===== src/rtl/serial_work_link.sv =====
`timescale 1ns/1ps
// UART work link: assembles 44-byte work packets from RxD into midstate/data2
// and serialises 32-bit nonces back on TxD, both 8N1 at CLK_HZ/BAUD cycles per bit.
module serial_work_link #(
  parameter int CLK_HZ     = 50000000,
  parameter int BAUD       = 115200,
  parameter int GAP_CYCLES = CLK_HZ / 10
) (
  input  logic         clk,
  input  logic         reset,
  input  logic         RxD,
  output logic         TxD,
  output logic [255:0] midstate,
  output logic [95:0]  data2,
  output logic         new_work,
  input  logic         send,
  input  logic [31:0]  word,
  output logic         busy
);

  localparam int DIV  = CLK_HZ / BAUD;
  localparam int HALF = DIV / 2;
  localparam int CW   = $clog2(DIV + 1);
  localparam int GW   = $clog2(GAP_CYCLES + 1);
  localparam logic [CW-1:0] DIV_LAST  = CW'(DIV - 1);
  localparam logic [CW-1:0] HALF_LAST = CW'(HALF - 1);
  localparam logic [GW-1:0] GAP_LAST  = GW'(GAP_CYCLES - 1);

  typedef enum logic [1:0] {RX_IDLE, RX_START, RX_DATA, RX_STOP} rxState_t;
  typedef enum logic {TX_IDLE, TX_ACTIVE} txState_t;

  rxState_t       r_rxState, w_rxNext;
  logic [1:0]     r_rxSync;
  logic           w_rx;
  logic [CW-1:0]  r_rxCnt;
  logic [2:0]     r_rxBit;
  logic [7:0]     r_rxByte;
  logic [351:0]   r_rxBuf;
  logic [351:0]   w_nextBuf;
  logic [5:0]     r_byteCnt;
  logic [GW-1:0]  r_gapCnt;
  logic [255:0]   r_midstate;
  logic [95:0]    r_data2;
  logic           r_newWork;
  logic           w_rxCntClr, w_rxShiftBit, w_rxStopSample, w_byteOk;

  txState_t       r_txState, w_txNext;
  logic [31:0]    r_txWord;
  logic [CW-1:0]  r_txCnt;
  logic [3:0]     r_txBit;
  logic [1:0]     r_txByteIdx;
  logic           r_txD;
  logic           w_txAccept, w_txBitEnd, w_txDone, w_txDataBit;

  assign w_rx      = r_rxSync[1];
  assign w_byteOk  = w_rxStopSample & w_rx;
  assign w_nextBuf = {r_rxByte, r_rxBuf[351:8]};

  assign TxD      = r_txD;
  assign busy     = (r_txState == TX_ACTIVE);
  assign midstate = r_midstate;
  assign data2    = r_data2;
  assign new_work = r_newWork;

  always_ff @(posedge clk) begin
    if (reset) r_rxSync <= 2'b11;
    else       r_rxSync <= {r_rxSync[0], RxD};
  end

  always_ff @(posedge clk) begin
    if (reset) r_rxState <= RX_IDLE;
    else       r_rxState <= w_rxNext;
  end

  always_comb begin
    w_rxNext       = r_rxState;
    w_rxCntClr     = 1'b0;
    w_rxShiftBit   = 1'b0;
    w_rxStopSample = 1'b0;
    case (r_rxState)
      RX_IDLE: begin
        if (!w_rx) begin
          w_rxNext   = RX_START;
          w_rxCntClr = 1'b1;
        end
      end
      RX_START: begin
        if (r_rxCnt == HALF_LAST) begin
          w_rxCntClr = 1'b1;
          w_rxNext   = w_rx ? RX_IDLE : RX_DATA;
        end
      end
      RX_DATA: begin
        if (r_rxCnt == DIV_LAST) begin
          w_rxCntClr   = 1'b1;
          w_rxShiftBit = 1'b1;
          if (r_rxBit == 3'd7) w_rxNext = RX_STOP;
        end
      end
      RX_STOP: begin
        if (r_rxCnt == DIV_LAST) begin
          w_rxStopSample = 1'b1;
          w_rxNext       = RX_IDLE;
        end
      end
      default: w_rxNext = RX_IDLE;
    endcase
  end

  // A byte with a bad stop bit never reaches the buffer, so the byte count stays aligned.
  always_ff @(posedge clk) begin
    if (reset) begin
      r_rxCnt    <= '0;
      r_rxBit    <= '0;
      r_rxByte   <= '0;
      r_rxBuf    <= '0;
      r_byteCnt  <= '0;
      r_gapCnt   <= '0;
      r_midstate <= '0;
      r_data2    <= '0;
      r_newWork  <= 1'b0;
    end else begin
      r_newWork <= 1'b0;
      if (w_rxCntClr || r_rxState == RX_IDLE) r_rxCnt <= '0;
      else                                     r_rxCnt <= r_rxCnt + CW'(1);
      if (r_rxState == RX_START) r_rxBit <= '0;
      else if (w_rxShiftBit)     r_rxBit <= r_rxBit + 3'd1;
      if (w_rxShiftBit) r_rxByte <= {w_rx, r_rxByte[7:1]};
      if (w_byteOk) begin
        r_rxBuf <= w_nextBuf;
        if (r_byteCnt == 6'd43) begin
          r_byteCnt  <= '0;
          r_midstate <= w_nextBuf[255:0];
          r_data2    <= w_nextBuf[351:256];
          r_newWork  <= 1'b1;
        end else begin
          r_byteCnt <= r_byteCnt + 6'd1;
        end
      end
      if (r_rxState == RX_IDLE && r_byteCnt != 6'd0) begin
        if (r_gapCnt == GAP_LAST) begin
          r_gapCnt  <= '0;
          r_byteCnt <= '0;
        end else begin
          r_gapCnt <= r_gapCnt + GW'(1);
        end
      end else begin
        r_gapCnt <= '0;
      end
    end
  end

  always_ff @(posedge clk) begin
    if (reset) r_txState <= TX_IDLE;
    else       r_txState <= w_txNext;
  end

  always_comb begin
    w_txNext   = r_txState;
    w_txAccept = 1'b0;
    w_txBitEnd = 1'b0;
    w_txDone   = 1'b0;
    case (r_txState)
      TX_IDLE: begin
        if (send) begin
          w_txAccept = 1'b1;
          w_txNext   = TX_ACTIVE;
        end
      end
      TX_ACTIVE: begin
        if (r_txCnt == DIV_LAST) begin
          w_txBitEnd = 1'b1;
          if (r_txBit == 4'd9 && r_txByteIdx == 2'd3) begin
            w_txDone = 1'b1;
            w_txNext = TX_IDLE;
          end
        end
      end
      default: w_txNext = TX_IDLE;
    endcase
  end

  // Frame bit index 0 is start, 1..8 data, 9 stop; the next data bit is word bit r_txBit.
  assign w_txDataBit = r_txWord[{r_txByteIdx, r_txBit[2:0]}];

  always_ff @(posedge clk) begin
    if (reset) begin
      r_txD       <= 1'b1;
      r_txWord    <= '0;
      r_txCnt     <= '0;
      r_txBit     <= '0;
      r_txByteIdx <= '0;
    end else if (w_txAccept) begin
      r_txWord    <= word;
      r_txD       <= 1'b0;
      r_txCnt     <= '0;
      r_txBit     <= '0;
      r_txByteIdx <= '0;
    end else if (r_txState == TX_ACTIVE) begin
      if (w_txBitEnd) begin
        r_txCnt <= '0;
        if (w_txDone) begin
          r_txD <= 1'b1;
        end else if (r_txBit == 4'd9) begin
          r_txBit     <= '0;
          r_txByteIdx <= r_txByteIdx + 2'd1;
          r_txD       <= 1'b0;
        end else begin
          r_txBit <= r_txBit + 4'd1;
          r_txD   <= (r_txBit == 4'd8) ? 1'b1 : w_txDataBit;
        end
      end else begin
        r_txCnt <= r_txCnt + CW'(1);
      end
    end
  end

endmodule


===== config.mk =====
export PLATFORM = ihp-sg13g2
export DESIGN_NAME = serial_work_link
export DESIGN_NICKNAME = d
export VERILOG_FILES = /design/src/rtl/serial_work_link.sv
export SDC_FILE = /design/constraint.sdc
export NUM_CORES = 1
export LEC_CHECK = 0
export BUFFER_PORTS_ARGS = -buffer_cell sg13g2_buf_2
export CAP_MARGIN = 10
export CORE_UTILIZATION = 58
export DETAILED_ROUTE_END_ITERATION = 8
export GPL_TIMING_DRIVEN = 0
export PLACE_DENSITY = 0.78
export SYNTH_ARGS = -nofsm -noshare
export SYNTH_HDL_FRONTEND = slang
export SYNTH_SLANG_ARGS = --single-unit

===== constraint.sdc =====
create_clock -name clk -period 1.7 [get_ports clk]
set_input_delay 0.34 -clock clk [delete_from_list [all_inputs] [get_ports clk]]
set_output_delay 0.34 -clock clk [all_outputs]
set_load 0.02 [all_outputs]

===== ihp-sg13g2_excerpts/config.mk =====
# Excerpt of ihp-sg13g2/config.mk
# The design's config.mk overrides what is set with ?=.
export DONT_USE_CELLS += \
sg13g2_lgcp_1 \
sg13g2_sighold \
sg13g2_slgcp_1 \
sg13g2_dfrbp_2
export MIN_ROUTING_LAYER    ?= Metal2
export MAX_ROUTING_LAYER    ?= Metal5

===== ihp-sg13g2_excerpts/tech.lef =====
# Excerpt of ihp-sg13g2/lef/sg13g2_tech.lef
LAYER Metal2
  TYPE ROUTING ;
  DIRECTION VERTICAL ;
  PITCH 0.48 ;
  WIDTH 0.20 ;
END Metal2
LAYER Metal3
  TYPE ROUTING ;
  DIRECTION HORIZONTAL ;
  PITCH 0.42 ;
  WIDTH 0.20 ;
END Metal3
LAYER Metal4
  TYPE ROUTING ;
  DIRECTION VERTICAL ;
  PITCH 0.48 ;
  WIDTH 0.20 ;
END Metal4
LAYER Metal5
  TYPE ROUTING ;
  DIRECTION HORIZONTAL ;
  PITCH 0.42 ;
  WIDTH 0.20 ;
END Metal5
# Excerpt of ihp-sg13g2/lef/sg13g2_stdcell.lef
SITE CoreSite
  CLASS CORE ;
  SIZE 0.48 BY 3.78 ;
END CoreSite

===== ihp-sg13g2_excerpts/setRC.tcl =====
# Excerpt of ihp-sg13g2/setRC.tcl
# kohm/um and pF/um, for estimates until the routed wires are extracted.
set_layer_rc -layer Metal2 -resistance 2.53519E-03 -capacitance 1.69121E-04
set_layer_rc -layer Metal3 -resistance 1.54329E-03 -capacitance 1.82832E-04
set_layer_rc -layer Metal4 -resistance 6.31424E-04 -capacitance 1.66454E-04
set_layer_rc -layer Metal5 -resistance 6.84051E-04 -capacitance 8.57431E-05
set_wire_rc -signal -resistance 2.07259E-03 -capacitance 1.73072E-04
set_wire_rc -clock -resistance 2.48603E-03 -capacitance 1.44812E-04

===== ihp-sg13g2_excerpts/cells.lib =====
/* Excerpt of the cell library that the flow read, with its values unchanged. It holds, for a
   selection of cell families, the type with the most instances after synthesis of the first run.
   Some cells of the worst setup path after layout of the first run are included. Delay tables are
   given for some arcs of that path, cut to the rows and columns near its slews and loads. Further
   tables are examples, with their first few index points only. Other cells, attributes and tables
   are omitted. */
/* ihp-sg13g2/lib/sg13g2_stdcell_typ_1p20V_25C.lib */
library (sg13g2_stdcell_typ_1p20V_25C) {
  delay_model : table_lookup;
  capacitive_load_unit (1,pf);
  leakage_power_unit : "1pW";
  time_unit : "1ns";
  voltage_unit : "1V";
  nom_temperature : 25;
  nom_voltage : 1.2;
  operating_conditions (sg13g2_stdcell_typ_1p20V_25C) {
    process : 1;
    temperature : 25;
    voltage : 1.2;
  }
  lu_table_template (TIMING_DELAY_7x7ds1) {
    variable_1 : input_net_transition;
    variable_2 : total_output_net_capacitance;
  }
  power_lut_template (passive_POWER_7x1ds1) {
    variable_1 : input_transition_time;
  }
  cell (sg13g2_a21oi_1) {
    area : 9.072;
    cell_leakage_power : 114.477;
    pin (Y) {
      direction : "output";
      function : "!((A1*A2)+B1)";
      max_capacitance : 0.3;
    }
    pin (A1) {
      direction : "input";
      capacitance : 0.00301392;
    }
    pin (A2) {
      direction : "input";
      capacitance : 0.00304949;
    }
    pin (B1) {
      direction : "input";
      capacitance : 0.00287829;
    }
  }
  cell (sg13g2_a21oi_2) {
    area : 14.5152;
    pin (Y) {
      direction : "output";
      function : "!((A1*A2)+B1)";
      max_capacitance : 0.6;
      timing () {
        related_pin : "A1";
        timing_sense : negative_unate;
        timing_type : combinational;
        cell_rise (TIMING_DELAY_7x7ds1) {
          index_1 ("0.0966, 0.174");
          index_2 ("0.001, 0.0468");
          values ( \
            "0.0672979, 0.210893", \
            "0.0802396, 0.238021" \
          );
        }
      }
    }
    pin (A1) {
      direction : "input";
      capacitance : 0.00581304;
    }
    pin (A2) {
      direction : "input";
      capacitance : 0.00608028;
    }
    pin (B1) {
      direction : "input";
      capacitance : 0.00564011;
    }
  }
  cell (sg13g2_and4_1) {
    area : 14.5152;
    pin (X) {
      direction : "output";
      function : "(A*B*C*D)";
      max_capacitance : 0.3;
      timing () {
        related_pin : "B";
        timing_sense : positive_unate;
        timing_type : combinational;
        cell_rise (TIMING_DELAY_7x7ds1) {
          index_1 ("0.0186, 0.0966");
          index_2 ("0.001, 0.0234, 0.039");
          values ( \
            "0.127583, 0.210797, 0.255763", \
            "0.157046, 0.240545, 0.285983" \
          );
        }
      }
      timing () {
        related_pin : "D";
        timing_sense : positive_unate;
        timing_type : combinational;
        cell_rise (TIMING_DELAY_7x7ds1) {
          index_1 ("0.0186, 0.0966");
          index_2 ("0.001, 0.0234");
          values ( \
            "0.139669, 0.222515", \
            "0.167619, 0.250848" \
          );
        }
      }
    }
    pin (A) {
      direction : "input";
      capacitance : 0.00236977;
    }
    pin (B) {
      direction : "input";
      capacitance : 0.00249579;
    }
    pin (C) {
      direction : "input";
      capacitance : 0.00249119;
    }
    pin (D) {
      direction : "input";
      capacitance : 0.00249915;
    }
  }
  cell (sg13g2_buf_1) {
    area : 7.2576;
    cell_leakage_power : 110.317;
    pin (X) {
      direction : "output";
      function : "A";
      max_capacitance : 0.3;
    }
    pin (A) {
      direction : "input";
      capacitance : 0.00226339;
    }
  }
  cell (sg13g2_buf_4) {
    area : 14.5152;
    pin (X) {
      direction : "output";
      function : "A";
      max_capacitance : 1.2;
      timing () {
        related_pin : "A";
        timing_sense : positive_unate;
        timing_type : combinational;
        cell_rise (TIMING_DELAY_7x7ds1) {
          index_1 ("0.0186, 0.0966, 0.174");
          index_2 ("0.001, 0.0936");
          values ( \
            "0.0708627, 0.146472", \
            "0.112562, 0.189354", \
            "0.142069, 0.221334" \
          );
        }
      }
    }
    pin (A) {
      direction : "input";
      capacitance : 0.00370215;
    }
  }
  cell (sg13g2_dfrbpq_1) {
    area : 48.9888;
    cell_leakage_power : 510.516;
    pin (Q) {
      direction : "output";
      function : "IQ";
      max_capacitance : 0.3;
      timing () {
        related_pin : "CLK";
        timing_sense : non_unate;
        timing_type : rising_edge;
        cell_fall (TIMING_DELAY_7x7ds1) {
          index_1 ("0.0186, 0.0966");
          index_2 ("0.0234, 0.039");
          values ( \
            "0.209118, 0.243731", \
            "0.246853, 0.281603" \
          );
        }
      }
    }
    pin (CLK) {
      direction : "input";
      capacitance : 0.00276968;
      internal_power () {
        rise_power (passive_POWER_7x1ds1) {
          index_1 ("0.0186, 0.0966");
          values ( \
            "0.0110468, 0.0106605" \
          );
        }
      }
    }
    pin (D) {
      direction : "input";
      capacitance : 0.00141962;
    }
    pin (RESET_B) {
      direction : "input";
      capacitance : 0.00508666;
    }
    ff (IQ,IQN) {
      clear : "RESET_B'";
      clocked_on : "CLK";
      next_state : "D";
    }
  }
  cell (sg13g2_nand2_1) {
    area : 7.2576;
    cell_leakage_power : 81.2456;
    pin (Y) {
      direction : "output";
      function : "!(A*B)";
      max_capacitance : 0.3;
    }
    pin (A) {
      direction : "input";
      capacitance : 0.00288593;
    }
    pin (B) {
      direction : "input";
      capacitance : 0.00297812;
    }
  }
  cell (sg13g2_nand3_1) {
    area : 9.072;
    pin (Y) {
      direction : "output";
      function : "!(A*B*C)";
      max_capacitance : 0.3;
      timing () {
        related_pin : "A";
        timing_sense : negative_unate;
        timing_type : combinational;
        cell_fall (TIMING_DELAY_7x7ds1) {
          index_1 ("0.0186, 0.0966");
          index_2 ("0.001, 0.0234");
          values ( \
            "0.0439296, 0.180243", \
            "0.0694206, 0.217081" \
          );
        }
      }
    }
    pin (A) {
      direction : "input";
      capacitance : 0.00287977;
    }
    pin (B) {
      direction : "input";
      capacitance : 0.00300949;
    }
    pin (C) {
      direction : "input";
      capacitance : 0.00297917;
    }
  }
  cell (sg13g2_nor2b_2) {
    area : 12.7008;
    pin (Y) {
      direction : "output";
      function : "!(A+!B_N)";
      max_capacitance : 0.6;
      timing () {
        related_pin : "A";
        timing_sense : negative_unate;
        timing_type : combinational;
        cell_rise (TIMING_DELAY_7x7ds1) {
          index_1 ("0.0966, 0.174");
          index_2 ("0.001, 0.0468");
          values ( \
            "0.0513053, 0.202243", \
            "0.0617032, 0.235822" \
          );
        }
      }
    }
    pin (A) {
      direction : "input";
      capacitance : 0.00567165;
    }
    pin (B_N) {
      direction : "input";
      capacitance : 0.00268047;
    }
  }
  cell (sg13g2_o21ai_1) {
    area : 9.072;
    cell_leakage_power : 126.64;
    pin (Y) {
      direction : "output";
      function : "!((A1+A2)*B1)";
      max_capacitance : 0.3;
    }
    pin (A1) {
      direction : "input";
      capacitance : 0.00337155;
    }
    pin (A2) {
      direction : "input";
      capacitance : 0.0033406;
    }
    pin (B1) {
      direction : "input";
      capacitance : 0.00320963;
    }
  }
}

* The excerpt's cells in the synthesized netlist of the first run
Cells by type:
- dfrbpq_1 | count 799, area of all instances 39142.1 µm²
- nand2_1 | count 795, area of all instances 5769.8 µm²
- a21oi_1 | count 752, area of all instances 6822.1 µm²
- nand3_1 | count 375, area of all instances 3402.0 µm²
- o21ai_1 | count 363, area of all instances 3293.1 µm²
- buf_1 | count 134, area of all instances 972.5 µm²
- buf_4 | count 78, area of all instances 1132.2 µm²
- and4_1 | count 7, area of all instances 101.6 µm²
- a21oi_2 | count 1, area of all instances 14.5 µm²
- nor2b_2 | count 1, area of all instances 12.7 µm²
- types not in the excerpt (26) | count 389, area of all instances 4751.8 µm²
- all cells | count 3694, area of all instances 65414.4 µm²

* Worst setup path after layout of the first run, arc by arc
Loads are pin plus wire capacitance. Wire resistance can move a delay away from a plain table lookup.
Launch: path type register to register, launch clock arrival 0.3469 ns
Arcs:
- dfrbpq_1 | timing arc CLK -> Q, transitions rise -> fall, input wire delay 0.0000 ns, input slew 0.0253 ns, fanout 5, output load 0.0330 pF, cell delay 0.2333 ns, output arrival 0.5802 ns
- nor2b_2 | timing arc A -> Y, transitions fall -> rise, input wire delay 0.0006 ns, input slew 0.1066 ns, fanout 2, output load 0.0073 pF, cell delay 0.0739 ns, output arrival 0.6547 ns
- and4_1 | timing arc D -> X, transitions rise -> rise, input wire delay 0.0000 ns, input slew 0.0619 ns, fanout 1, output load 0.0099 pF, cell delay 0.1881 ns, output arrival 0.8428 ns
- buf_8 | timing arc A -> X, transitions rise -> rise, input wire delay 0.0001 ns, input slew 0.0639 ns, fanout 7, output load 0.0284 pF, cell delay 0.0885 ns, output arrival 0.9314 ns
- and4_1 | timing arc B -> X, transitions rise -> rise, input wire delay 0.0004 ns, input slew 0.0289 ns, fanout 1, output load 0.0106 pF, cell delay 0.1672 ns, output arrival 1.0990 ns
- buf_8 | timing arc A -> X, transitions rise -> rise, input wire delay 0.0001 ns, input slew 0.0679 ns, fanout 5, output load 0.1288 pF, cell delay 0.1281 ns, output arrival 1.2272 ns
- buf_16 | timing arc A -> X, transitions rise -> rise, input wire delay 0.0041 ns, input slew 0.0771 ns, fanout 3, output load 0.0522 pF, cell delay 0.0942 ns, output arrival 1.3256 ns
- buf_16 | timing arc A -> X, transitions rise -> rise, input wire delay 0.0013 ns, input slew 0.0288 ns, fanout 8, output load 0.1217 pF, cell delay 0.0832 ns, output arrival 1.4101 ns
- buf_8 | timing arc A -> X, transitions rise -> rise, input wire delay 0.0030 ns, input slew 0.0433 ns, fanout 3, output load 0.0151 pF, cell delay 0.0734 ns, output arrival 1.4865 ns
- buf_4 | timing arc A -> X, transitions rise -> rise, input wire delay 0.0001 ns, input slew 0.0221 ns, fanout 8, output load 0.0339 pF, cell delay 0.0994 ns, output arrival 1.5860 ns
- nand3_1 | timing arc A -> Y, transitions rise -> fall, input wire delay 0.0002 ns, input slew 0.0488 ns, fanout 1, output load 0.0166 pF, cell delay 0.1519 ns, output arrival 1.7382 ns
- a21oi_2 | timing arc A1 -> Y, transitions fall -> rise, input wire delay 0.0004 ns, input slew 0.1609 ns, fanout 1, output load 0.0097 pF, cell delay 0.1077 ns, output arrival 1.8462 ns
End of the path: arrival time 1.8464 ns, required time 1.9196 ns, setup slack 0.0733 ns

==> results of run 1 <==
-- worst register-to-register path: stages (launching register included) --
cell and delay (ps):
dfrbpq_1 230, nor2b_2 70, and4_1 190, buf_8 90, and4_1 170, buf_8 130
buf_16 100, buf_16 80, buf_8 80, buf_4 100, nand3_1 150, a21oi_2 110
-- per-layer routing --
layer	wire length (um)	vias up
Metal1	-	15800
Metal2	78700	14300
Metal3	61000	855
Metal4	5630	2
Metal5	4	-
-- repair_timing --
item	in CTS	in global routing
pin swaps	18	62
setup endpoints to repair	536	597
gates resized for setup	94	123
endpoints found under the hold margin	0	0
setup buffers	3	8
-- sequential cells by signal (all words and copies together) (netlist names) --
name and cells:
r_rxSync 2, r_byteCnt 6, r_txCnt 9, r_rxByte 8, r_txWord 32, TxD 1
r_txBit 4, new_work 1, r_txByteIdx 2, data2 96, r_rxBit 3, r_rxBuf 344
r_gapCnt 23, busy 1, r_rxCnt 9, midstate 256, r_rxState 2
-- stage by stage --
stage                     hold slack, ps  instance area [um2]  power, mW  TNS (ps)  worst slack [ps]
after floorplan                      266                71200       26.1         0               356
after global placement               279                74700       26.3    -11420              -140
after detailed placement             280                77100       26.3   -166240              -524
after CTS                            106                83300       42.8         0             0.335
after global routing                 109                84100       43.5     -8.07             -4.49
final                                160                84100       42.8         0              73.3
-- cells by family after synthesis --
family / share of synthesized area
xor gates and xnor gates: 0.00910
muxes: 0.00513
AOI/OAI and AO/OA: 0.156
buffers and inverters: 0.0695
other: 0.000111
DFF: 0.598
and+or+nand+nor: 0.162
-- power groups by stage --
stage	Clock, mW	Sequential (mW)	Combinational (mW)
CTS	16.6	25.5	0.600
global placement	0	25.7	0.536
finish	16.6	25.5	0.642
detailed placement	0	25.7	0.597
floorplan	0	25.7	0.387
global route	17.3	25.5	0.731
-- area by class of cell --
cell class,count,area (um2),share of cell area
flip-flops and latches,799,39100,0.466
multi-input cells,2497,21800,0.259
repair buffers,729,6790,0.0808
clock buffers,129,5850,0.0696
tie cells,799,5800,0.0690
plain buffers,383,4620,0.0550
inverters,11,61.7,0.000734
clock inverters,1,5.44,0.0000647
-- cells in the mapped netlist (2+ instances only) --
master and count:
nor4_1 6, buf_2 119, nor3_1 17, mux4_1 5, nand4_1 23, and4_1 7, xnor2_1 16, a21oi_1 752
inv_1 10, a22oi_1 4, mux2_1 8, buf_1 134, nor2b_1 6, buf_8 55, xor2_1 25, nand3b_1 2
nand2b_1 10, and3_1 4, or3_1 3, buf_4 78, o21ai_1 363, nand3_1 375, or2_1 8, dfrbpq_1 799
and2_1 5, nor2_1 56, nand2_1 795
-- worst max-delay path by stage --
stage,slack (ps),from,depth (start not counted),end
floorplan,360,r_rxState[1],11,r_rxBuf[240]
global placement,-140,reset,5,midstate[254]
detailed placement,-520,r_rxState[1],12,data2[38]
CTS,0.3,r_rxState[1],12,data2[38]
global route,-4,r_rxCnt[1],11,midstate[88]
finish,70,r_rxCnt[6],11,midstate[88]
==> impl_metrics.xml, run 1 <==
<?xml version="1.0" encoding="UTF-8"?>
<metrics>
  <group name="setup_path">
    <metric name="reg2reg_slack" unit="ps">70</metric>
    <metric name="crit_path_start_kind" unit="">flip-flop</metric>
    <metric name="worst_path_dominant_cell_family" unit="">simple AND/OR/NAND/NOR gates</metric>
    <metric name="path_type_of_the_worst_setup_path" unit="">flip-flop to flip-flop</metric>
    <metric name="crit_path_cell_trace" unit="">nor2b_2 -&gt; and4_1 -&gt; buf_8 -&gt; and4_1 -&gt; buf_8 -&gt; buf_16 -&gt; buf_16 -&gt; buf_8 -&gt; buf_4 -&gt; nand3_1 -&gt; a21oi_2</metric>
    <metric name="cell_occurring_most_often_along_the_worst_timing_path" unit="">buf_8</metric>
    <metric name="worst-path-max-fanout" unit="">8</metric>
    <metric name="rr_endpoint" unit="">midstate[88]</metric>
    <metric name="worst_ep_required_time" unit="ps">1920</metric>
    <metric name="critical_path.endpoint_type" unit="">flip-flop</metric>
    <metric name="r2r.worst_path.cells" unit="">11</metric>
    <metric name="critPathArrivalTime" unit="ps">1850</metric>
    <metric name="worst_path_max_stage_delay" unit="ps">230</metric>
    <metric name="critPathBufInv" unit="">6</metric>
    <metric name="cp_slowest_cell" unit="">dfrbpq_1</metric>
    <metric name="crit-reg2reg-launch" unit="">r_rxCnt[6]</metric>
  </group>
  <group name="worst_hold_path">
    <metric name="hold_path.startpoint" unit="">word[0]</metric>
    <metric name="holdPathStages" unit="">3</metric>
    <metric name="min_to" unit="">r_txWord[0]</metric>
    <metric name="hold_path.class" unit="">input pin to flip-flop</metric>
  </group>
  <group name="routing">
    <metric name="route.vias.total" unit="">31000</metric>
    <metric name="drt_pre_antenna_iters" unit="">5</metric>
    <metric name="route.detailed.vias_per_inst" unit="">5.80</metric>
    <metric name="wire_per_inst" unit="um">27.2</metric>
    <metric name="drt.antenna.violating_nets" unit="">0</metric>
    <metric name="routed_wl" unit="um">145000</metric>
    <metric name="post-route-drc-count" unit="">0</metric>
    <metric name="drt_first_iter_violations" unit="">1999</metric>
  </group>
  <group name="global_route">
    <metric name="grt_pass1_vias" unit="">30900</metric>
    <metric name="grtUsagemetal4" unit="">0.00324</metric>
    <metric name="track_usage" unit="">0.134</metric>
    <metric name="globalRouteOverflowTotal" unit="">0</metric>
    <metric name="grt_util_metal3" unit="">0.201</metric>
    <metric name="number_of_antenna_violations_at_the_first_check_in_global_routing" unit="">0</metric>
    <metric name="largest_net_degree_at_the_start_of_global_routing" unit="">17</metric>
    <metric name="grtUsagemetal2" unit="">0.345</metric>
    <metric name="grt_most_used_layer" unit="">Metal2</metric>
    <metric name="grt_first_pass_wirelength" unit="um">220000</metric>
  </group>
  <group name="power">
    <metric name="power.leakage" unit="nW">2290</metric>
    <metric name="power_density" unit="mW/mm2">509</metric>
    <metric name="power.net_switching" unit="mW">6.12</metric>
    <metric name="power_switching_share" unit="">0.143</metric>
    <metric name="pwr-share-comb" unit="">0.015</metric>
    <metric name="power.internal" unit="mW">36.6</metric>
    <metric name="power.sequential.fraction" unit="">0.597</metric>
    <metric name="clock_network_power_share" unit="">0.388</metric>
    <metric name="irDropWorstVdd" unit="mV">10.8</metric>
  </group>
  <group name="synthesis">
    <metric name="synth_sequential_area_ratio" unit="">0.598</metric>
    <metric name="area_share_of_the_leading_cell_type_in_the_synthesized_netlist" unit="">0.598</metric>
    <metric name="synthesis.area_per_instance" unit="um2">17.7</metric>
    <metric name="synth.lib_cells_used.distinct" unit="">36</metric>
    <metric name="prevailing_post_synth_register_cell" unit="">dfrbpq_1</metric>
    <metric name="synth_seq_cells" unit="">799</metric>
    <metric name="post-synth-top-area-cell" unit="">dfrbpq_1</metric>
    <metric name="synth.yosys.warnings" unit="">1</metric>
    <metric name="synth_area_leaders" unit="">dfrbpq_1 (60%), a21oi_1 (10%), nand2_1 (8.8%), nand3_1 (5.2%), o21ai_1 (5.0%)</metric>
    <metric name="post_synthesis_cells" unit="">3694</metric>
    <metric name="synth_area" unit="mm2">0.0654</metric>
  </group>
  <group name="cts">
    <metric name="tritoncts_num_sinks" unit="">799</metric>
    <metric name="worst_setup_hold_path_clk_slew" unit="ps">30</metric>
    <metric name="cts.htree.levels" unit="">4</metric>
    <metric name="worst_skew_pair_latency" unit="ps">350</metric>
    <metric name="cts_buffers" unit="">117</metric>
    <metric name="max-clock-path-buffers" unit="">3</metric>
    <metric name="cts.hold.buffers_added" unit="">0</metric>
    <metric name="tritoncts_clock_tree" unit="">built</metric>
    <metric name="clock-root-buffer" unit="">buf_16</metric>
  </group>
  <group name="cells_and_area">
    <metric name="layout-drive-gt1-share" unit="">0.171</metric>
    <metric name="nFillCells" unit="">4756</metric>
    <metric name="final_common_cell" unit="">tiehi</metric>
    <metric name="utilization" unit="">0.753</metric>
    <metric name="antenna_cells" unit="">0</metric>
    <metric name="syn2layout_area_growth" unit="%">28.5</metric>
    <metric name="fin_nets" unit="">5373</metric>
    <metric name="final_cell_count_no_fill" unit="">5348</metric>
    <metric name="layout.cells.most_common_list" unit="">tiehi (799), dfrbpq_1 (798), nand2_1 (795), a21oi_1 (736), buf_2 (581)</metric>
  </group>
  <group name="floorplanning">
    <metric name="ios" unit="">391</metric>
    <metric name="std_cell_rows" unit="">88</metric>
    <metric name="die_x" unit="um">371</metric>
    <metric name="design.die.area" unit="mm2">0.138</metric>
    <metric name="fp.dieH" unit="um">371</metric>
    <metric name="n_tap_cell" unit="">0</metric>
    <metric name="initial_core_util" unit="">0.586</metric>
    <metric name="core-area" unit="mm2">0.112</metric>
  </group>
  <group name="placement">
    <metric name="dp_hpwl" unit="um">111000</metric>
    <metric name="routabilityCongestion" unit="">0.520</metric>
    <metric name="port_buffers" unit="">389</metric>
    <metric name="post-place-cells" unit="">5210</metric>
  </group>
  <group name="timing">
    <metric name="worst-slew-pin-transition" unit="ps">366</metric>
    <metric name="max_freq" unit="MHz">615</metric>
    <metric name="slew_limit_fails" unit="">0</metric>
    <metric name="finalHoldViolations" unit="">0</metric>
    <metric name="fin_crit_sh" unit="">0.957</metric>
    <metric name="final_period_minus_worst_setup_slack" unit="ps">1630</metric>
    <metric name="drv_fanout" unit="">1</metric>
    <metric name="clock-skew-final" unit="ps">11.5</metric>
    <metric name="finalSetupViolCount" unit="">0</metric>
    <metric name="maxSlewHeadroom" unit="">0.854</metric>
  </group>
  <group name="job">
    <metric name="max_cap_viol_count" unit="">0</metric>
  </group>
  <group name="outcome">
    <metric name="failed_checks" unit="">max-fanout violations</metric>
    <metric name="run_status" unit="">complete, but fails checks</metric>
  </group>
</metrics>
No activity file was read; power rests on OpenSTA's default activity.
==> inputs of run 2 (changes only) <==
--- a/config.mk
+++ b/config.mk
@@ -7,10 +7,11 @@
 export LEC_CHECK = 0
 export BUFFER_PORTS_ARGS = -buffer_cell sg13g2_buf_2
 export CAP_MARGIN = 10
-export CORE_UTILIZATION = 58
+export CORE_MARGIN = 22
+export CORE_UTILIZATION = 63
 export DETAILED_ROUTE_END_ITERATION = 8
 export GPL_TIMING_DRIVEN = 0
-export PLACE_DENSITY = 0.78
+export PLACE_DENSITY = 0.84
 export SYNTH_ARGS = -nofsm -noshare
 export SYNTH_HDL_FRONTEND = slang
 export SYNTH_SLANG_ARGS = --single-unit
==> constraint.sdc (replaced) <==
create_clock -name clk -period 2.04 [get_ports clk]
set_input_delay 0.408 -clock clk [delete_from_list [all_inputs] [get_ports clk]]
set_output_delay 0.408 -clock clk [all_outputs]
set_load 0.02 [all_outputs]
==> impl_metrics.xml, run 2 (same netlist as run 1, synthesis figures left out) <==
<?xml version="1.0" encoding="UTF-8"?>
<metrics>
  <group name="floorplanning">
    <metric name="die_x" unit="um">366</metric>
    <metric name="ios" unit="">391</metric>
    <metric name="initial_core_util" unit="">0.632</metric>
    <metric name="design.die.area" unit="mm2">0.134</metric>
    <metric name="std_cell_rows" unit="">85</metric>
    <metric name="fp.dieH" unit="um">366</metric>
    <metric name="n_tap_cell" unit="">0</metric>
    <metric name="core-area" unit="mm2">0.103</metric>
  </group>
  <group name="timing">
    <metric name="finalHoldViolations" unit="">0</metric>
    <metric name="maxSlewHeadroom" unit="">0.853</metric>
    <metric name="hold_ws" unit="ps">229</metric>
    <metric name="final.setup.tns" unit="ps">0</metric>
    <metric name="worst-slew-pin-transition" unit="ps">369</metric>
    <metric name="finalSetupViolCount" unit="">0</metric>
    <metric name="drv_fanout" unit="">1</metric>
    <metric name="final_period_minus_worst_setup_slack" unit="ps">1900</metric>
    <metric name="slew_limit_fails" unit="">0</metric>
    <metric name="clock-skew-final" unit="ps">11.3</metric>
    <metric name="rsz0062_at_grt" unit="">false</metric>
    <metric name="fin_crit_sh" unit="">0.933</metric>
    <metric name="max_freq" unit="MHz">526</metric>
  </group>
  <group name="global_route">
    <metric name="grt_pass1_vias" unit="">31100</metric>
    <metric name="grt_first_pass_wirelength" unit="um">221000</metric>
    <metric name="track_usage" unit="">0.140</metric>
    <metric name="largest_net_degree_at_the_start_of_global_routing" unit="">17</metric>
    <metric name="number_of_antenna_violations_at_the_first_check_in_global_routing" unit="">0</metric>
    <metric name="globalRouteOverflowTotal" unit="">0</metric>
  </group>
  <group name="cts">
    <metric name="cts.hold.buffers_added" unit="">0</metric>
    <metric name="max-clock-path-buffers" unit="">3</metric>
    <metric name="cts_buffers" unit="">117</metric>
    <metric name="tritoncts_num_sinks" unit="">799</metric>
    <metric name="cts.htree.levels" unit="">4</metric>
    <metric name="clock-root-buffer" unit="">buf_16</metric>
    <metric name="worst_setup_hold_path_clk_slew" unit="ps">20</metric>
    <metric name="worst_skew_pair_latency" unit="ps">360</metric>
    <metric name="tritoncts_clock_tree" unit="">built</metric>
  </group>
  <group name="setup_path">
    <metric name="crit-reg2reg-launch" unit="">r_rxState[1]</metric>
    <metric name="crit_path_cell_trace" unit="">buf_8 -&gt; nor2b_2 -&gt; and4_1 -&gt; buf_8 -&gt; nand4_1 -&gt; buf_4 -&gt; buf_8 -&gt; buf_8 -&gt; buf_2 -&gt; buf_8 -&gt; buf_1 -&gt; o21ai_1 -&gt; a21oi_1</metric>
    <metric name="cell_occurring_most_often_along_the_worst_timing_path" unit="">buf_8</metric>
    <metric name="crit_end" unit="">midstate[242]</metric>
    <metric name="worst_path_max_stage_delay" unit="ps">180</metric>
    <metric name="rr_endpoint" unit="">midstate[242]</metric>
    <metric name="critPathArrivalTime" unit="ps">2130</metric>
    <metric name="reg2reg_slack" unit="ps">140</metric>
    <metric name="worst-path-max-fanout" unit="">8</metric>
    <metric name="worst_ep_required_time" unit="ps">2270</metric>
    <metric name="path_type_of_the_worst_setup_path" unit="">flip-flop to flip-flop</metric>
    <metric name="cp_slowest_cell" unit="">dfrbpq_1</metric>
    <metric name="r2r.worst_path.cells" unit="">13</metric>
    <metric name="critical_path.endpoint_type" unit="">flip-flop</metric>
    <metric name="critical_path.startpoint" unit="">r_rxState[1]</metric>
    <metric name="crit_path_start_kind" unit="">flip-flop</metric>
  </group>
  <group name="routing">
    <metric name="wl_metal4" unit="um">7630</metric>
    <metric name="route.vias.total" unit="">31200</metric>
    <metric name="drt_first_iter_violations" unit="">1893</metric>
    <metric name="detailroute.wirelength.metal3" unit="um">60200</metric>
    <metric name="wire_per_inst" unit="um">27.6</metric>
    <metric name="wirelength_metal2" unit="um">79700</metric>
    <metric name="drt.antenna.violating_nets" unit="">0</metric>
    <metric name="drt_pre_antenna_iters" unit="">5</metric>
    <metric name="post-route-drc-count" unit="">0</metric>
    <metric name="route.detailed.vias_per_inst" unit="">5.84</metric>
    <metric name="routed_wl" unit="um">148000</metric>
  </group>
  <group name="outcome">
    <metric name="failed_checks" unit="">max-fanout violations</metric>
    <metric name="run_status" unit="">complete, but fails checks</metric>
  </group>
  <group name="placement">
    <metric name="routabilityCongestion" unit="">0.520</metric>
    <metric name="port_buffers" unit="">389</metric>
    <metric name="dp_hpwl" unit="um">115000</metric>
  </group>
  <group name="cells_and_area">
    <metric name="antenna_cells" unit="">0</metric>
    <metric name="regMostFlops" unit="">r_rxBuf</metric>
    <metric name="syn2layout_area_growth" unit="%">26.9</metric>
    <metric name="layout-drive-gt1-share" unit="">0.148</metric>
    <metric name="utilization" unit="">0.802</metric>
    <metric name="fin_nets" unit="">5365</metric>
    <metric name="largest_reg_flops" unit="">344</metric>
    <metric name="layout.cells.most_common_list" unit="">dfrbpq_1 (799), tiehi (799), nand2_1 (795), a21oi_1 (752), buf_2 (517)</metric>
  </group>
  <group name="power">
    <metric name="power_switching_share" unit="">0.142</metric>
    <metric name="irDropWorstVdd" unit="mV">16.8</metric>
    <metric name="power_density" unit="mW/mm2">429</metric>
    <metric name="power.sequential.fraction" unit="">0.598</metric>
    <metric name="clock_network_power_share" unit="">0.387</metric>
    <metric name="power.leakage" unit="nW">1870</metric>
    <metric name="power.net_switching" unit="mW">5.06</metric>
    <metric name="pwr-share-comb" unit="">0.015</metric>
    <metric name="power.internal" unit="mW">30.5</metric>
  </group>
  <group name="job">
    <metric name="max_cap_viol_count" unit="">0</metric>
  </group>
  <group name="worst_hold_path">
    <metric name="hold_path.class" unit="">input pin to flip-flop</metric>
    <metric name="hold_path.startpoint" unit="">word[18]</metric>
  </group>
</metrics>
==> run 2: cell count changes in the layout (fill, tap and decap cells not counted), sizes merged <==
cell and change:
buf -8
==> run 2: routing by layer <==
layer / track usage / part of all wire / up-vias
Metal5: 0 / 0.00026 / -
Metal2: 0.363 / 0.54 / 14400
Metal3: 0.203 / 0.41 / 967
Metal1: - / - / 15800
Metal4: 0.0110 / 0.052 / 7
==> run 2: power by group through the flow <==
stage	Combinational, mW	Sequential (mW)	Clock, mW
after global routing	0.615	21.3	14.3
after CTS	0.506	21.3	13.8
after floorplan	0.323	21.5	0
after global placement	0.447	21.5	0
after detailed placement	0.504	21.5	0
final	0.547	21.3	13.8
==> run 2: area by class of cell <==
cell class              instances  area, um2
flip-flops and latches        799      39100
multi-input cells            2497      21700
fillers                      3944      20500
repair buffers                718       5950
clock buffers                 129       5850
tie cells                     799       5800
plain buffers                 386       4480
inverters                      11       61.7
clock inverters                 1       5.44
==> run 2: worst min path at each step <==
stage | endpoint | slack [ps] | depth (start not counted)
floorplan | r_rxSync[1] | 270 | 1
CTS | r_txWord[18] | 170 | 3
detailed placement | r_rxSync[1] | 280 | 1
global placement | r_rxSync[1] | 270 | 1
finish | r_txWord[18] | 230 | 3
global route | r_txWord[18] | 160 | 3
==> run 2: repair_timing <==
| action | CTS | global route |
|---|---|---|
| setup buffers | 0 | 0 |
| gates cloned | 0 | 0 |
| setup endpoints to repair | 215 | 130 |
| resized for setup | 4 | 11 |
==> run 2: metrics by stage <==
step           setup WS, ps  instance area, um2  instances  power [mW]
2_1_floorplan           696               71200       4492        21.8
3_5_place_dp           -334               77100       5209        22.0
4_1_cts                10.3               83000       5339        35.6
5_1_grt                7.35               83000       5340        36.2
3_3_place_gp            188               74700       4881        21.9
6_report                137               83000       5340        35.6
==> run 2: worst max-delay path: cells and delay by family (launching register included) <==
kind | cells | cell delay, ps
buffers and inverters | 8 | 970
flip-flops | 1 | 180
AND/OR/NAND/NOR | 3 | 390
AO/OA/AOI/OAI | 2 | 240
==> inputs of run 3 (changes only) <==
--- a/config.mk
+++ b/config.mk
@@ -11,6 +11,7 @@
 export CORE_UTILIZATION = 63
 export DETAILED_ROUTE_END_ITERATION = 8
 export GPL_TIMING_DRIVEN = 0
+export MAX_ROUTING_LAYER = Metal4
 export PLACE_DENSITY = 0.84
 export SYNTH_ARGS = -nofsm -noshare
 export SYNTH_HDL_FRONTEND = slang
==> impl_metrics.xml, run 3 (same netlist as run 1, synthesis figures left out) <==
<?xml version="1.0" encoding="UTF-8"?>
<metrics>
  <group name="timing">
    <metric name="maxSlewHeadroom" unit="">0.860</metric>
    <metric name="finalSetupViolCount" unit="">0</metric>
    <metric name="finalHoldViolations" unit="">0</metric>
    <metric name="drv_fanout" unit="">1</metric>
    <metric name="rsz0062_at_grt" unit="">false</metric>
    <metric name="slew_limit_fails" unit="">0</metric>
    <metric name="worst-slew-pin-transition" unit="ps">351</metric>
    <metric name="final_period_minus_worst_setup_slack" unit="ps">1920</metric>
    <metric name="max_freq" unit="MHz">521</metric>
    <metric name="clock-skew-final" unit="ps">13.8</metric>
    <metric name="fin_crit_sh" unit="">0.942</metric>
  </group>
  <group name="power">
    <metric name="power_density" unit="mW/mm2">429</metric>
    <metric name="power.internal" unit="mW">30.5</metric>
    <metric name="clock_network_power_share" unit="">0.387</metric>
    <metric name="totalPowerFinal" unit="mW">35.6</metric>
    <metric name="power.leakage" unit="nW">1870</metric>
    <metric name="irDropWorstVdd" unit="mV">16.8</metric>
    <metric name="power.sequential.fraction" unit="">0.598</metric>
    <metric name="power.net_switching" unit="mW">5.07</metric>
    <metric name="power_switching_share" unit="">0.142</metric>
    <metric name="pwr-share-comb" unit="">0.015</metric>
  </group>
  <group name="cts">
    <metric name="cts.repair_timing.setup_buffer_count" unit="">0</metric>
    <metric name="cts_buffers" unit="">117</metric>
    <metric name="cts.hold.buffers_added" unit="">0</metric>
    <metric name="max-clock-path-buffers" unit="">3</metric>
    <metric name="tritoncts_clock_tree" unit="">built</metric>
    <metric name="worst_setup_hold_path_clk_slew" unit="ps">20</metric>
    <metric name="clock-root-buffer" unit="">buf_16</metric>
    <metric name="cts.htree.levels" unit="">4</metric>
    <metric name="worst_skew_pair_latency" unit="ps">360</metric>
    <metric name="tritoncts_num_sinks" unit="">799</metric>
  </group>
  <group name="setup_path">
    <metric name="critical_path.endpoint_type" unit="">flip-flop</metric>
    <metric name="cp_slowest_cell" unit="">dfrbpq_1</metric>
    <metric name="critPathArrivalTime" unit="ps">2130</metric>
    <metric name="worst_path_max_stage_delay" unit="ps">180</metric>
    <metric name="worst-path-max-fanout" unit="">8</metric>
    <metric name="crit_path_cell_trace" unit="">buf_8 -&gt; nor2b_2 -&gt; and4_1 -&gt; buf_8 -&gt; and4_1 -&gt; buf_8 -&gt; buf_8 -&gt; buf_4 -&gt; buf_8 -&gt; buf_1 -&gt; nand3_1 -&gt; a21oi_1</metric>
    <metric name="crit_path_start_kind" unit="">flip-flop</metric>
    <metric name="worst_path_dominant_cell_family" unit="">buffers and inverters</metric>
    <metric name="critPathBufInv" unit="">7</metric>
    <metric name="worst_ep_required_time" unit="ps">2250</metric>
    <metric name="cell_occurring_most_often_along_the_worst_timing_path" unit="">buf_8</metric>
    <metric name="path_type_of_the_worst_setup_path" unit="">flip-flop to flip-flop</metric>
  </group>
  <group name="cells_and_area">
    <metric name="fin_nets" unit="">5365</metric>
    <metric name="largest_reg_flops" unit="">344</metric>
    <metric name="utilization" unit="">0.802</metric>
    <metric name="regMostFlops" unit="">r_rxBuf</metric>
    <metric name="layout.cells.most_common_list" unit="">dfrbpq_1 (799), tiehi (799), nand2_1 (795), a21oi_1 (752), buf_2 (517)</metric>
    <metric name="layout-drive-gt1-share" unit="">0.148</metric>
    <metric name="antenna_cells" unit="">0</metric>
    <metric name="syn2layout_area_growth" unit="%">26.9</metric>
  </group>
  <group name="outcome">
    <metric name="run_status" unit="">complete, but fails checks</metric>
    <metric name="failed_checks" unit="">max-fanout violations</metric>
  </group>
  <group name="global_route">
    <metric name="largest_net_degree_at_the_start_of_global_routing" unit="">17</metric>
    <metric name="globalRouteOverflowTotal" unit="">0</metric>
    <metric name="grt_pass1_vias" unit="">31300</metric>
    <metric name="track_usage" unit="">0.193</metric>
    <metric name="number_of_antenna_violations_at_the_first_check_in_global_routing" unit="">0</metric>
    <metric name="grt_first_pass_wirelength" unit="um">222000</metric>
  </group>
  <group name="routing">
    <metric name="routed_wl" unit="um">148000</metric>
    <metric name="wire_per_inst" unit="um">27.6</metric>
    <metric name="drt_first_iter_violations" unit="">1950</metric>
    <metric name="wirelength_metal2" unit="um">79700</metric>
    <metric name="detailroute.wirelength.metal3" unit="um">60200</metric>
    <metric name="route.vias.total" unit="">31100</metric>
    <metric name="post-route-drc-count" unit="">0</metric>
    <metric name="drt.antenna.violating_nets" unit="">0</metric>
    <metric name="drt_pre_antenna_iters" unit="">5</metric>
    <metric name="route.detailed.vias_per_inst" unit="">5.83</metric>
    <metric name="wl_metal4" unit="um">7730</metric>
  </group>
  <group name="placement">
    <metric name="port_buffers" unit="">389</metric>
    <metric name="dp_hpwl" unit="um">115000</metric>
    <metric name="routabilityCongestion" unit="">0.644</metric>
  </group>
  <group name="floorplanning">
    <metric name="ios" unit="">391</metric>
    <metric name="n_tap_cell" unit="">0</metric>
    <metric name="initial_core_util" unit="">0.632</metric>
    <metric name="core-area" unit="mm2">0.103</metric>
    <metric name="std_cell_rows" unit="">85</metric>
    <metric name="fp.dieH" unit="um">366</metric>
    <metric name="die_x" unit="um">366</metric>
    <metric name="design.die.area" unit="mm2">0.134</metric>
  </group>
  <group name="worst_hold_path">
    <metric name="hold_path.class" unit="">input pin to flip-flop</metric>
  </group>
  <group name="job">
    <metric name="max_cap_viol_count" unit="">0</metric>
  </group>
</metrics>
-- run 3: cell counts in the layout (fill, tap and decap cells not counted) --
No cell type changed its count.
-- run 3: what timing repair did --
item	in CTS	in global routing
gates resized for setup	4	11
cloned	0	0
setup endpoints to repair	215	120
-- run 3: worst paths after layout --
path | start | to | slack [ps] | cells after the start
max reg2reg | r_rxState[1] | data2[39] | 120 | 12
min | word[18] | r_txWord[18] | 230 | 3
max | r_rxState[1] | data2[39] | 120 | 12
min reg2reg | r_rxSync[0] | r_rxSync[1] | 290 | 1
-- run 3: layout make-up --
cell class	count	area, um2
flip-flops and latches	799	39100
multi-input cells	2497	21700
fillers	3944	20500
repair buffers	718	5950
clock buffers	129	5850
tie cells	799	5800
plain buffers	386	4480
inverters	11	61.7
clock inverters	1	5.44
-- run 3: power by group through the flow --
stage | combinational (mW) | sequential [mW] | clock, mW
2_1_floorplan | 0.323 | 21.5 | 0
3_3_place_gp | 0.447 | 21.5 | 0
3_5_place_dp | 0.504 | 21.5 | 0
4_1_cts | 0.506 | 21.3 | 13.8
5_1_grt | 0.615 | 21.3 | 14.3
6_report | 0.545 | 21.3 | 13.8
-- run 3: worst min-delay path: cells and delay by family --
family	cells	cell delay, ps
AND/OR/NAND/NOR	1	30
AO/OA/AOI/OAI	1	50
buffers and inverters	1	60
-- run 3: metrics by stage --
step           cell area (um2)  hold WS (ps)  setup slack, ps  instances  setup TNS [ps]
2_1_floorplan            71200           266              696       4492               0
3_3_place_gp             74700           269              188       4881               0
3_5_place_dp             77100           278             -334       5209          -23620
4_1_cts                  83000           165             10.3       5339               0
5_1_grt                  83000           160             7.42       5340               0
6_report                 83000           225              119       5340               0
-- run 3: routing by layer --
metal,vias to the layer above,share of wire,GRT usage
Metal3,1001,0.41,0.203
Metal1,15800,-,-
Metal4,0,0.052,0.0117
Metal2,14400,0.54,0.363
Metal5,-,0,-
